## src/rtl/unidad_fetch_param.sv

```systemverilog
// rtl/unidad_fetch_param.sv - parametrised PC, return stack and instruction register with tick-paced fetch handshake
module unidad_fetch_param #(
    parameter int                ADDR_W      = 8,
    parameter int                INSTR_W     = 9,
    parameter int                STACK_DEPTH = 4,
    parameter logic [ADDR_W-1:0] RESET_ADDR  = '0,
    localparam int               LVL_W       = $clog2(STACK_DEPTH + 1)
) (
    input  logic               i_Clk,
    input  logic               i_Rst,
    input  logic               i_Tick,
    input  logic [INSTR_W-1:0] i_Instr,
    input  logic               i_Instr_valid,
    input  logic               i_Jump,
    input  logic               i_Call,
    input  logic               i_Ret,
    input  logic [ADDR_W-1:0]  i_Target,
    input  logic               i_Halt,
    input  logic               i_Resume,
    output logic [ADDR_W-1:0]  o_Fetch_addr,
    output logic               o_Fetch_req,
    output logic [INSTR_W-1:0] o_Instr,
    output logic               o_Instr_valid,
    output logic [ADDR_W-1:0]  o_Return_addr,
    output logic [LVL_W-1:0]   o_Stack_level,
    output logic               o_Overflow,
    output logic               o_Underflow,
    output logic               o_Halted
);

    localparam int IDX_W = (STACK_DEPTH > 1) ? $clog2(STACK_DEPTH) : 1;

    typedef enum logic [2:0] {
        S_IDLE,
        S_REQ,
        S_EXEC,
        S_HALT,
        S_FAULT
    } state_t;

    state_t            state, state_next;
    logic [ADDR_W-1:0] pc;
    logic [ADDR_W-1:0] pc_inc;
    logic [LVL_W-1:0]  level;
    logic [ADDR_W-1:0] stack_mem [STACK_DEPTH];
    logic [IDX_W-1:0]  top_idx;
    logic [IDX_W-1:0]  push_idx;
    logic              stack_empty;
    logic              stack_full;
    logic              in_exec;
    logic              take_ret;
    logic              take_call;
    logic              err_under;
    logic              err_over;

    assign pc_inc      = pc + 1'b1;
    assign top_idx     = IDX_W'(level - 1'b1);
    assign push_idx    = IDX_W'(level);
    assign stack_empty = (level == '0);
    assign stack_full  = (level == LVL_W'(STACK_DEPTH));
    assign in_exec     = (state == S_EXEC);

    // Decision priority in the execute cycle: return, then call, then jump.
    assign take_ret  = in_exec & i_Ret;
    assign take_call = in_exec & ~i_Ret & i_Call;
    assign err_under = take_ret & stack_empty;
    assign err_over  = take_call & stack_full;

    assign o_Fetch_addr  = pc;
    assign o_Stack_level = level;
    assign o_Return_addr = stack_empty ? '0 : stack_mem[top_idx];

    always_ff @(posedge i_Clk or negedge i_Rst) begin
        if (!i_Rst) begin
            state <= S_IDLE;
        end else begin
            state <= state_next;
        end
    end

    always_comb begin
        state_next = state;
        case (state)
            S_IDLE: begin
                if (i_Halt) begin
                    state_next = S_HALT;
                end else if (i_Tick) begin
                    state_next = S_REQ;
                end
            end
            S_REQ: begin
                if (i_Instr_valid) begin
                    state_next = S_EXEC;
                end
            end
            S_EXEC: begin
                if (err_under || err_over) begin
                    state_next = S_FAULT;
                end else if (i_Halt) begin
                    state_next = S_HALT;
                end else begin
                    state_next = S_IDLE;
                end
            end
            S_HALT: begin
                if (i_Resume) begin
                    state_next = S_IDLE;
                end
            end
            S_FAULT: state_next = S_FAULT;
            default: state_next = S_IDLE;
        endcase
    end

    always_comb begin
        o_Fetch_req   = (state == S_REQ);
        o_Instr_valid = (state == S_EXEC);
        o_Halted      = (state == S_HALT);
    end

    always_ff @(posedge i_Clk or negedge i_Rst) begin
        if (!i_Rst) begin
            pc          <= RESET_ADDR;
            o_Instr     <= '0;
            level       <= '0;
            o_Overflow  <= 1'b0;
            o_Underflow <= 1'b0;
            for (int i = 0; i < STACK_DEPTH; i++) begin
                stack_mem[i] <= '0;
            end
        end else begin
            if (state == S_REQ && i_Instr_valid) begin
                o_Instr <= i_Instr;
            end
            // A faulting return or call leaves PC and stack untouched.
            if (in_exec) begin
                if (take_ret) begin
                    if (stack_empty) begin
                        o_Underflow <= 1'b1;
                    end else begin
                        pc    <= stack_mem[top_idx];
                        level <= level - 1'b1;
                    end
                end else if (take_call) begin
                    if (stack_full) begin
                        o_Overflow <= 1'b1;
                    end else begin
                        stack_mem[push_idx] <= pc_inc;
                        pc                  <= i_Target;
                        level               <= level + 1'b1;
                    end
                end else if (i_Jump) begin
                    pc <= i_Target;
                end else begin
                    pc <= pc_inc;
                end
            end
        end
    end

endmodule
```

## config.mk

```make
export PLATFORM = ihp-sg13g2
export DESIGN_NAME = unidad_fetch_param
export DESIGN_NICKNAME = d
export VERILOG_FILES = /design/src/rtl/unidad_fetch_param.sv
export SDC_FILE = /design/constraint.sdc
export NUM_CORES = 1
export LEC_CHECK = 0
export BUFFER_PORTS_ARGS = -buffer_cell sg13g2_buf_2
export CORE_MARGIN = 22
export CORE_UTILIZATION = 43
export CTS_BUF_LIST = sg13g2_buf_4
export CTS_CLUSTER_SIZE = 4
export DETAILED_ROUTE_END_ITERATION = 6
export GPL_TIMING_DRIVEN = 0
export PLACE_DENSITY = 0.73
export SLEW_MARGIN = 20
export SYNTH_ARGS = -nofsm -noshare
export SYNTH_HDL_FRONTEND = slang
export SYNTH_SLANG_ARGS = --single-unit
```

## constraint.sdc

```tcl
create_clock -name i_Clk -period 1.5 [get_ports i_Clk]
set_clock_uncertainty 0.2 [all_clocks]
set_input_delay 0.15 -clock i_Clk [delete_from_list [all_inputs] [get_ports i_Clk]]
set_output_delay 0.15 -clock i_Clk [all_outputs]
set_load 0.01 [all_outputs]
```

-- After elaboration in Yosys (flattened, before gate mapping)
Cells that the tools add are included.
- register bits after elaboration: 57
- latch bits: 0
- RAM bits: 0
- memory bits (read-only): 0
- input bits: 26
- output and inout port bits: 33
- memories kept: 0
- add/sub/neg operators: 3
- multiply operators: 0
- div/mod/pow operators: 0
- $lt $le $gt $ge: 3
- eq/ne operators: 11
- shift operators: 0
- muxes and demuxes: 23
- bitwise operators: 10
- reduce and logical (&&, ||, !) cells: 12
- operators with widths (cell ; count):
    2-to-1 mux 8 bit ; 9
    bitwise mux 32 bit ; 1
    2-to-1 mux 3 bit ; 9
    binary-select mux 8 bit (select 2 bit) ; 1
    demux 8 bit (select 2 bit) ; 1
    one-hot mux 3 bit (5 select lines) ; 1
    AND reduction 4 bit ; 3
    AND reduction 3 bit ; 3
    adder 8 x 1 -> 8 bit, second input constant ; 1
    equality test 3 x 2 -> 1 bit, second input constant ; 2
    equality test 3 bit, second input constant ; 2
    greater-or-equal comparator 3 bit, second input constant ; 2
    zero test 3 bit ; 2
    != test 2 bit, second input constant ; 3
    != test 3 bit, second input constant ; 2
    inverter 2 -> 3 bit ; 2
    AND 1 bit ; 5
    adder 3 x 1 -> 3 bit, second input constant ; 1
    equality test 3 x 1 -> 1 bit, second input constant ; 1
    < comparator 3 x 1 -> 1 bit, second input constant ; 1
    inverter 1 bit ; 3
    subtractor 3 x 1 -> 3 bit, second input constant ; 1
    logical AND 1 bit ; 2
    2-to-1 mux 2 bit ; 1
    3 further kinds ; 3

-- Depth between registers and ports, before layout
Gate-level depths: netlist (run 1).
- word-level depth: 7
- depth in mapped cells: 7

-- Least setup slack after synthesis (run 1)
Ideal clock, no wire load.
- path kind: register -> register
- start: register state[1]
- end: register pc[5], in the netlist o_Fetch_addr[5]
- setup time: 0.119 ns
- arrival: 1.021 ns
- slack: 0.160 ns
- cell stages (with the launch flop): 6
- cell sequence: dfrbpq_1 -> nor2b_2 -> nand2_2 -> nor3_2 -> mux2_1 -> a21o_1
- cells in the longest elaborated chain, start to end: 5
- RTL lines (item ; line ; source):
    from (decl) ; 41 ; state_t state, state_next;
    from (signal assigned) ; 77 ; state <= state_next;
    equality test 3 x 2 -> 1 bit (*) ; 61 ; assign in_exec = (state == S_EXEC);
    AND 1 bit (2 in a row) ; 65 ; assign take_call = in_exec & ~i_Ret & i_Call;
    != test 3 bit (no source line) or 2-to-1 mux 8 bit (tied branches) ; n/a ;
    AND reduction 3 bit (no source line) or 2-to-1 mux 8 bit (tied branches) ; n/a ;
    to (signal assigned) ; 141 ; pc <= stack_mem[top_idx];
    to (signal assigned) ; 149 ; pc <= i_Target;
    to (signal assigned) ; 153 ; pc <= i_Target;
    to (decl) ; 42 ; logic [ADDR_W-1:0] pc;
Mark *: on every way between the ends. The rest lies on a longest branch, timed or not.
A chain may end at the register's enable or synchronous reset.

-- Final worst setup path (run 1)
- start: register level[0], in the netlist o_Stack_level[0]
- end: output port o_Return_addr[3]
- cells in the longest elaborated chain, start to end: 6
- RTL lines (item ; line ; source):
    from (decl) ; 44 ; logic [LVL_W-1:0] level;
    from (signal assigned) ; 142 ; level <= level - 1'b1;
    from (signal assigned) ; 150 ; level <= level + 1'b1;
    subtractor 3 x 1 -> 3 bit ; n/a ;
    inverter 2 -> 3 bit (implied by the code) ; 71 ; assign o_Return_addr = stack_empty ? '0 : stack_mem[top_idx];
    binary-select mux 8 bit (select 2 bit) ; 71 ;
    2-to-1 mux 8 bit (implied by the code) (2 in a row) ; 71 ;
    2-to-1 mux 8 bit (*) ; 71 ;
    to (decl) ; 24 ; output logic [ADDR_W-1:0] o_Return_addr,
Mark *: on every way between the ends. The rest lies on a longest branch, timed or not. The select of a mux whose other input is x is not followed.

==> results.ini, run 1 <==
[run_status]
status = finished with violations
violations = fanout limit

[cells_and_area]
drive_above_1_share_pct = 29.0
post-route-util_pct = 60.4
antenna_cells = 0
design_area_sq_um = 7350
layoutNonFillerInstCount = 458
final_nets = 479
syn2layout_area_growth_pct = 38.2

[routing]
post-route-drc-count = 0
vias = 2892
antenna_left = 0
detail_route.iter0.violations = 180
drt_pre_antenna_iters = 4
viasPerCell = 6.31
route.detailed.wl_per_inst_um = 29.2
wl_um = 13400

[placed_design]
port_buffers = 58
place_ws_ps = -324
post_dp_cell_area_sq_um = 6030
place_congestion = 0.480
hpwl_um = 9180
place_inst = 372

[sta]
hold_viol_final = 0
setup_ws_ps = 1.27
rsz0062_at_grt = yes
max-slew-margin-rel_pct = 89.1
finalSetupViolations = 0
drv_fanout = 1
tightest_slew_ps = 273
finalCritPeriodShare_pct = 99.9
timing.fmax_ghz = 0.667
fin_tns_setup_ps = 0
finalMaxSlewViolations = 0
period_needed_ps = 1500
fin_hold_ws_ps = 47.6

[setup_path]
required_ps = 1150
r2r_end = stack_mem[6]
end_kind = primary output
cp_max_fo = 5
cp-start-kind = flip-flop
timing.rr.start = o_Stack_level[0]
worstPathArrival_ps = 1150
critPathKind = reg2out
worst_r2r_path_depth = 10
r2r_setup_slack_ps = 10

[cts]
path_clk_slew_ps = 40
numClockSinks = 57
cts_buffers = 17
clockBufferDepth = 2
clk_latency_ps = 280
h-tree-depth = 4
tritoncts = built
cts_root_buf = buf_4

[power]
leakage_nw = 364
pwr_density_cell_nw_per_um2 = 970
ir_worst_vdd_uv = 11800
p_comb_share_pct = 41.6
finalPower_mw = 7.12
p_seq_share_pct = 47.0
swShare_pct = 28.9
clkPwrFrac_pct = 11.4
internal-power_mw = 5.07
switching_power_mw = 2.06

[yosys]
seq_area_frac_synth_pct = 52.5
syn_nets = 314
syn_avg_cell_area_sq_um = 18.5
yosysWarnings = 1
synth.cell_area_sq_um = 5310
synthCells = 288
synth-seq-cells = 57
ys_types = 34

[die]
initial_core_util_pct = 43.7
rows = 29
die_h_um = 155
dieArea_sq_um = 24100
io_pins = 59
die_w_um = 155
core_sq_um = 12200
n_tap_cell = 0

[global_route]
first_global_vias = 2813
antenna_found_initial = 0
gr-usage-all-layers_pct = 7.38
gr-total-overflow = 0
grt_pass1_wl_um = 19700
grt_max_degree = 17

[min_path]
min_to = state[0]
min_path_type = in2reg
hold_depth = 6
min_from = i_Resume

[flow_run]
drv_cap = 0

sequential cells by signal, summed over array words and instances, names as in the netlist:
register / cells
o_Fetch_addr: 8
o_Instr: 9
o_Overflow: 1
o_Stack_level: 3
o_Underflow: 1
stack_mem: 32
state: 3
synthesized netlist by cell type:
library cell	n	area, sq um
buf_2	9	81.6
nor3_1	8	72.6
a21oi_1	36	327
and2_1	4	36.3
mux2_1	16	290
mux4_1	8	305
buf_8	1	23.6
a22oi_1	6	65.1
nand2b_1	3	27.2
nor4_1	1	10.9
nand2_1	11	79.8
nor2_2	1	10.9
and3_2	1	12.7
o21ai_1	11	99.8
buf_4	1	14.5
a221oi_1	4	58.1
xor2_1	3	43.5
nor2b_1	9	81.6
inv_1	13	70.8
and3_1	3	38.1
or3_1	1	12.7
nor3_2	2	32.7
dfrbpq_1	57	2790
and4_1	2	29.0
a21o_1	9	114
xnor2_1	4	58.1
nor2_1	38	276
buf_1	5	36.3
nand3_1	13	118
a21oi_2	3	43.5
nor2b_2	1	12.7
nand4_1	2	21.8
nand2_2	1	10.9
inv_2	1	7.26
power groups by stage:
stage	logic [mW]	clock network, mW	registers [mW]
CTS	2.69	0.824	3.33
global placement	2.20	0	3.31
finish	2.96	0.813	3.35
floorplan	1.44	0	3.30
detailed placement	2.30	0	3.34
global route	3.20	0.886	3.39
cell usage in the layout, fill, tap and decap left out, types with 3 or more instances in the layout:
cell / synthesis / layout
buf_2: 9 / 76
xor2_1: 3 / 3
nor2_1: 38 / 37
nor3_1: 8 / 7
nand2b_1: 3 / 3
xnor2_1: 4 / 4
nand3_1: 13 / 13
o21ai_1: 11 / 11
a22oi_1: 6 / 6
mux4_1: 8 / 8
and3_1: 3 / 3
a21oi_2: 3 / 3
dfrbpq_1: 57 / 53
a221oi_1: 4 / 4
nor2b_2: 1 / 6
buf_4: 1 / 21
and2_1: 4 / 3
dfrbpq_2: 0 / 4
nor3_2: 2 / 3
nand2_1: 11 / 10
buf_8: 1 / 6
inv_1: 13 / 18
inv_2: 1 / 3
nor2b_1: 9 / 4
dlygate4sd3_1: 0 / 25
mux2_1: 16 / 16
buf_1: 5 / 46
buf_16: 0 / 5
a21o_1: 9 / 9
a21oi_1: 36 / 36
worst max path at each step:
stage                            end              from  depth (start not counted)  slack [ps]
floorplan            o_Fetch_addr[5]          state[1]                          5         160
global placement       stack_mem[22]          state[1]                          6         -70
detailed placement     stack_mem[21]          state[1]                          7        -320
CTS                 o_Return_addr[4]  o_Stack_level[1]                          6          -5
global route            stack_mem[6]  o_Stack_level[0]                         10         -70
finish              o_Return_addr[3]  o_Stack_level[0]                          6           1
final cells by class:
| cell class | instances | area, sq um |
|---|---|---|
| Sequential cell | 57 | 2800 |
| Inverter | 14 | 81.6 |
| Clock buffer | 17 | 247 |
| Multi-Input combinational cell | 201 | 2320 |
| Buffer | 14 | 250 |
| Timing Repair Buffer | 148 | 1610 |
| Clock inverter | 7 | 38.1 |
| Fill cell | 597 | 4810 |
layer usage:
metal | vias to the layer above | global-route usage (%) | routed length (um)
Metal2 | 1364 | 20.1 | 7280
Metal3 | 120 | 10.5 | 5240
Metal1 | 1406 | - | -
Metal4 | 2 | 0.230 | 832
Metal5 | - | 0 | 26
cell families (layout without fill, tap and decap cells):
family | Yosys count | after routing | synth area share, %
DFF | 57 | 57 | 52.5
muxes | 24 | 24 | 11.2
AOI/OAI and AO/OA | 69 | 69 | 13.3
xor gates and xnor gates | 7 | 7 | 1.91
buffers and inverters | 30 | 200 | 4.40
and+or+nand+nor | 101 | 101 | 16.6
repair_timing:
item / in CTS / in global routing
endpoints found under the setup margin: 48 / 42
hold buffers: 25 / 0
setup buffers: 12 / 27
hold endpoints to repair: 20 / 0
gates resized for setup: 32 / 20
pin swaps: 3 / 5
worst max-delay path, stage by stage, from the launching register on:
cell      delay (ps)
dfrbpq_2         210
buf_16            80
buf_16            70
buf_16            70
mux4_1           210
nor2b_2          130
buf_2            100
Power figures use the tool's default switching activity.
==> run 2, diff against run 1 <==
GPL_TIMING_DRIVEN = not set   (was 0)
RECOVER_POWER = 25   (was not set)
==> results.ini, run 2 (synthesis results as in run 1) <==
[die]
dieArea_sq_um = 24100
rows = 29
io_pins = 59
n_tap_cell = 0
core_sq_um = 12200
initial_core_util_pct = 43.7
die_w_um = 155
die_h_um = 155

[cts]
numClockSinks = 57
h-tree-depth = 4
cts_buffers = 17
cts_root_buf = buf_4
tritoncts = built
clk_latency_ps = 280
path_clk_slew_ps = 40
clockBufferDepth = 2

[power]
clkPwrFrac_pct = 12.3
swShare_pct = 28.9
finalPower_mw = 6.54
leakage_nw = 381
switching_power_mw = 1.89
pwr_density_cell_nw_per_um2 = 966
p_comb_share_pct = 37.2
p_seq_share_pct = 50.5
internal-power_mw = 4.65
ir_worst_vdd_uv = 10200

[routing]
detail_route.iter0.violations = 161
viasPerCell = 6.27
post-route-drc-count = 0
vias = 2672
route.detailed.wl_per_inst_um = 27.4
antenna_left = 0
drt_pre_antenna_iters = 4
wl_um = 11700

[sta]
period_needed_ps = 1440
hold_viol_final = 0
timing.fmax_ghz = 0.693
finalCritPeriodShare_pct = 96.2
finalSetupViolations = 0
drv_fanout = 1
tightest_slew_ps = 240
finalMaxSlewViolations = 0
max-slew-margin-rel_pct = 90.4

[global_route]
grt_max_degree = 17
gr-usage-all-layers_pct = 6.76
antenna_found_initial = 0
first_global_vias = 2778
gr-total-overflow = 0
grt_pass1_wl_um = 18200

[placed_design]
port_buffers = 58
hpwl_um = 8800
place_inst = 376
place_congestion = 0.483

[min_path]
min_path_type = in2reg

[cells_and_area]
multi_input_area_sq_um = 2300
antenna_cells = 0
drive_above_1_share_pct = 18.5
layout.cells.most_common_list = buf_1 (57), dfrbpq_1 (55), buf_2 (43)
syn2layout_area_growth_pct = 27.4
layoutNonFillerInstCount = 426
final_nets = 447
fill_cells = 657
regMostFlops = stack_mem
largest_reg_flops = 32
mostFrequentLayoutCell = buf_1
seq_area_sq_um = 2800

[flow_run]
drv_cap = 0

[run_status]
violations = fanout limit
status = finished with violations

[setup_path]
critPathKind = reg2reg
crit_path_cell_trace = buf_1 -> nor2_2 -> and2_1 -> nand2_1 -> mux2_1 -> dlygate4sd3_1
required_ps = 1460
end_kind = flip-flop
cp-start-kind = flip-flop
crit_slowest_cell = dlygate4sd3_1
slowest_delay_ps = 380
cp_max_fo = 5
worstPathArrival_ps = 1410

## run 2: changes by cell type in the layout (fill, tap and decap cells not counted), sizes merged
cell	change
buf	-32
## run 2: path summary, 6_finish.rpt
kind                       slack (ps)  depth (start not counted)         from            to
setup reg to reg                   60                          6     state[2]    o_Instr[4]
min in group asynchronous         290                          2        i_Rst    o_Instr[2]
hold / removal                     30                          4        i_Ret    o_Overflow
setup / recovery                   60                          6     state[2]    o_Instr[4]
hold reg to reg                    90                          1  o_Underflow   o_Underflow
max in group asynchronous         230                          4        i_Rst  stack_mem[0]
## run 2: worst max-delay path, delay by kind of cell (launching register included)
kind | cells | cell delay (ps)
simple gates | 3 | 310
mux | 1 | 130
flops | 1 | 190
buf+inv | 2 | 500
## run 2: power groups by stage
stage | clock, mW | combinational, mW | sequential, mW
CTS | 0.814 | 2.43 | 3.29
detailed placement | 0 | 2.34 | 3.31
finish | 0.803 | 2.44 | 3.30
global route | 0.883 | 2.67 | 3.36
global placement | 0 | 2.30 | 3.30
floorplan | 0 | 1.44 | 3.30
## run 2: routing by layer
metal	up-vias	GRT usage (%)	wire length, um
Metal2	1261	17.7	6420
Metal3	71	10.1	4850
Metal5	-	0	0
Metal1	1340	-	-
Metal4	0	0.230	418
## run 2: through the flow
| step | setup WS [ps] | util [%] | instance area [sq um] | setup TNS, ps | hold slack [ps] |
|---|---|---|---|---|---|
| 3_5_place_dp | 61.5 | 49.8 | 6050 | 0 | 83.0 |
| 2_1_floorplan | 160 | - | 5310 | 0 | 47.0 |
| 5_1_grt | -6.19 | 55.7 | 6770 | -6.19 | 16.5 |
| 4_1_cts | -13.0 | 55.5 | 6750 | -35.4 | 3.36 |
| 3_3_place_gp | 98.7 | 49.8 | 6050 | 0 | 75.9 |
| 6_report | 56.5 | 55.7 | 6770 | 0 | 33.3 |
## run 2: area by class of cell
cell class / instances / area share, %
inverter: 14 / 1.15
timing repair buffer: 130 / 19.4
clock buffer: 17 / 3.65
clock inverter: 7 / 0.563
multi-input combinational: 201 / 34.0
sequential: 57 / 41.3
## run 2: what timing repair did
action                                  in CTS  in global routing
resized for setup                            3                 10
endpoints found under the hold margin       25                  0
setup buffers                                0                  1
hold buffers                                25                  0
endpoints found under the setup margin       8                 11
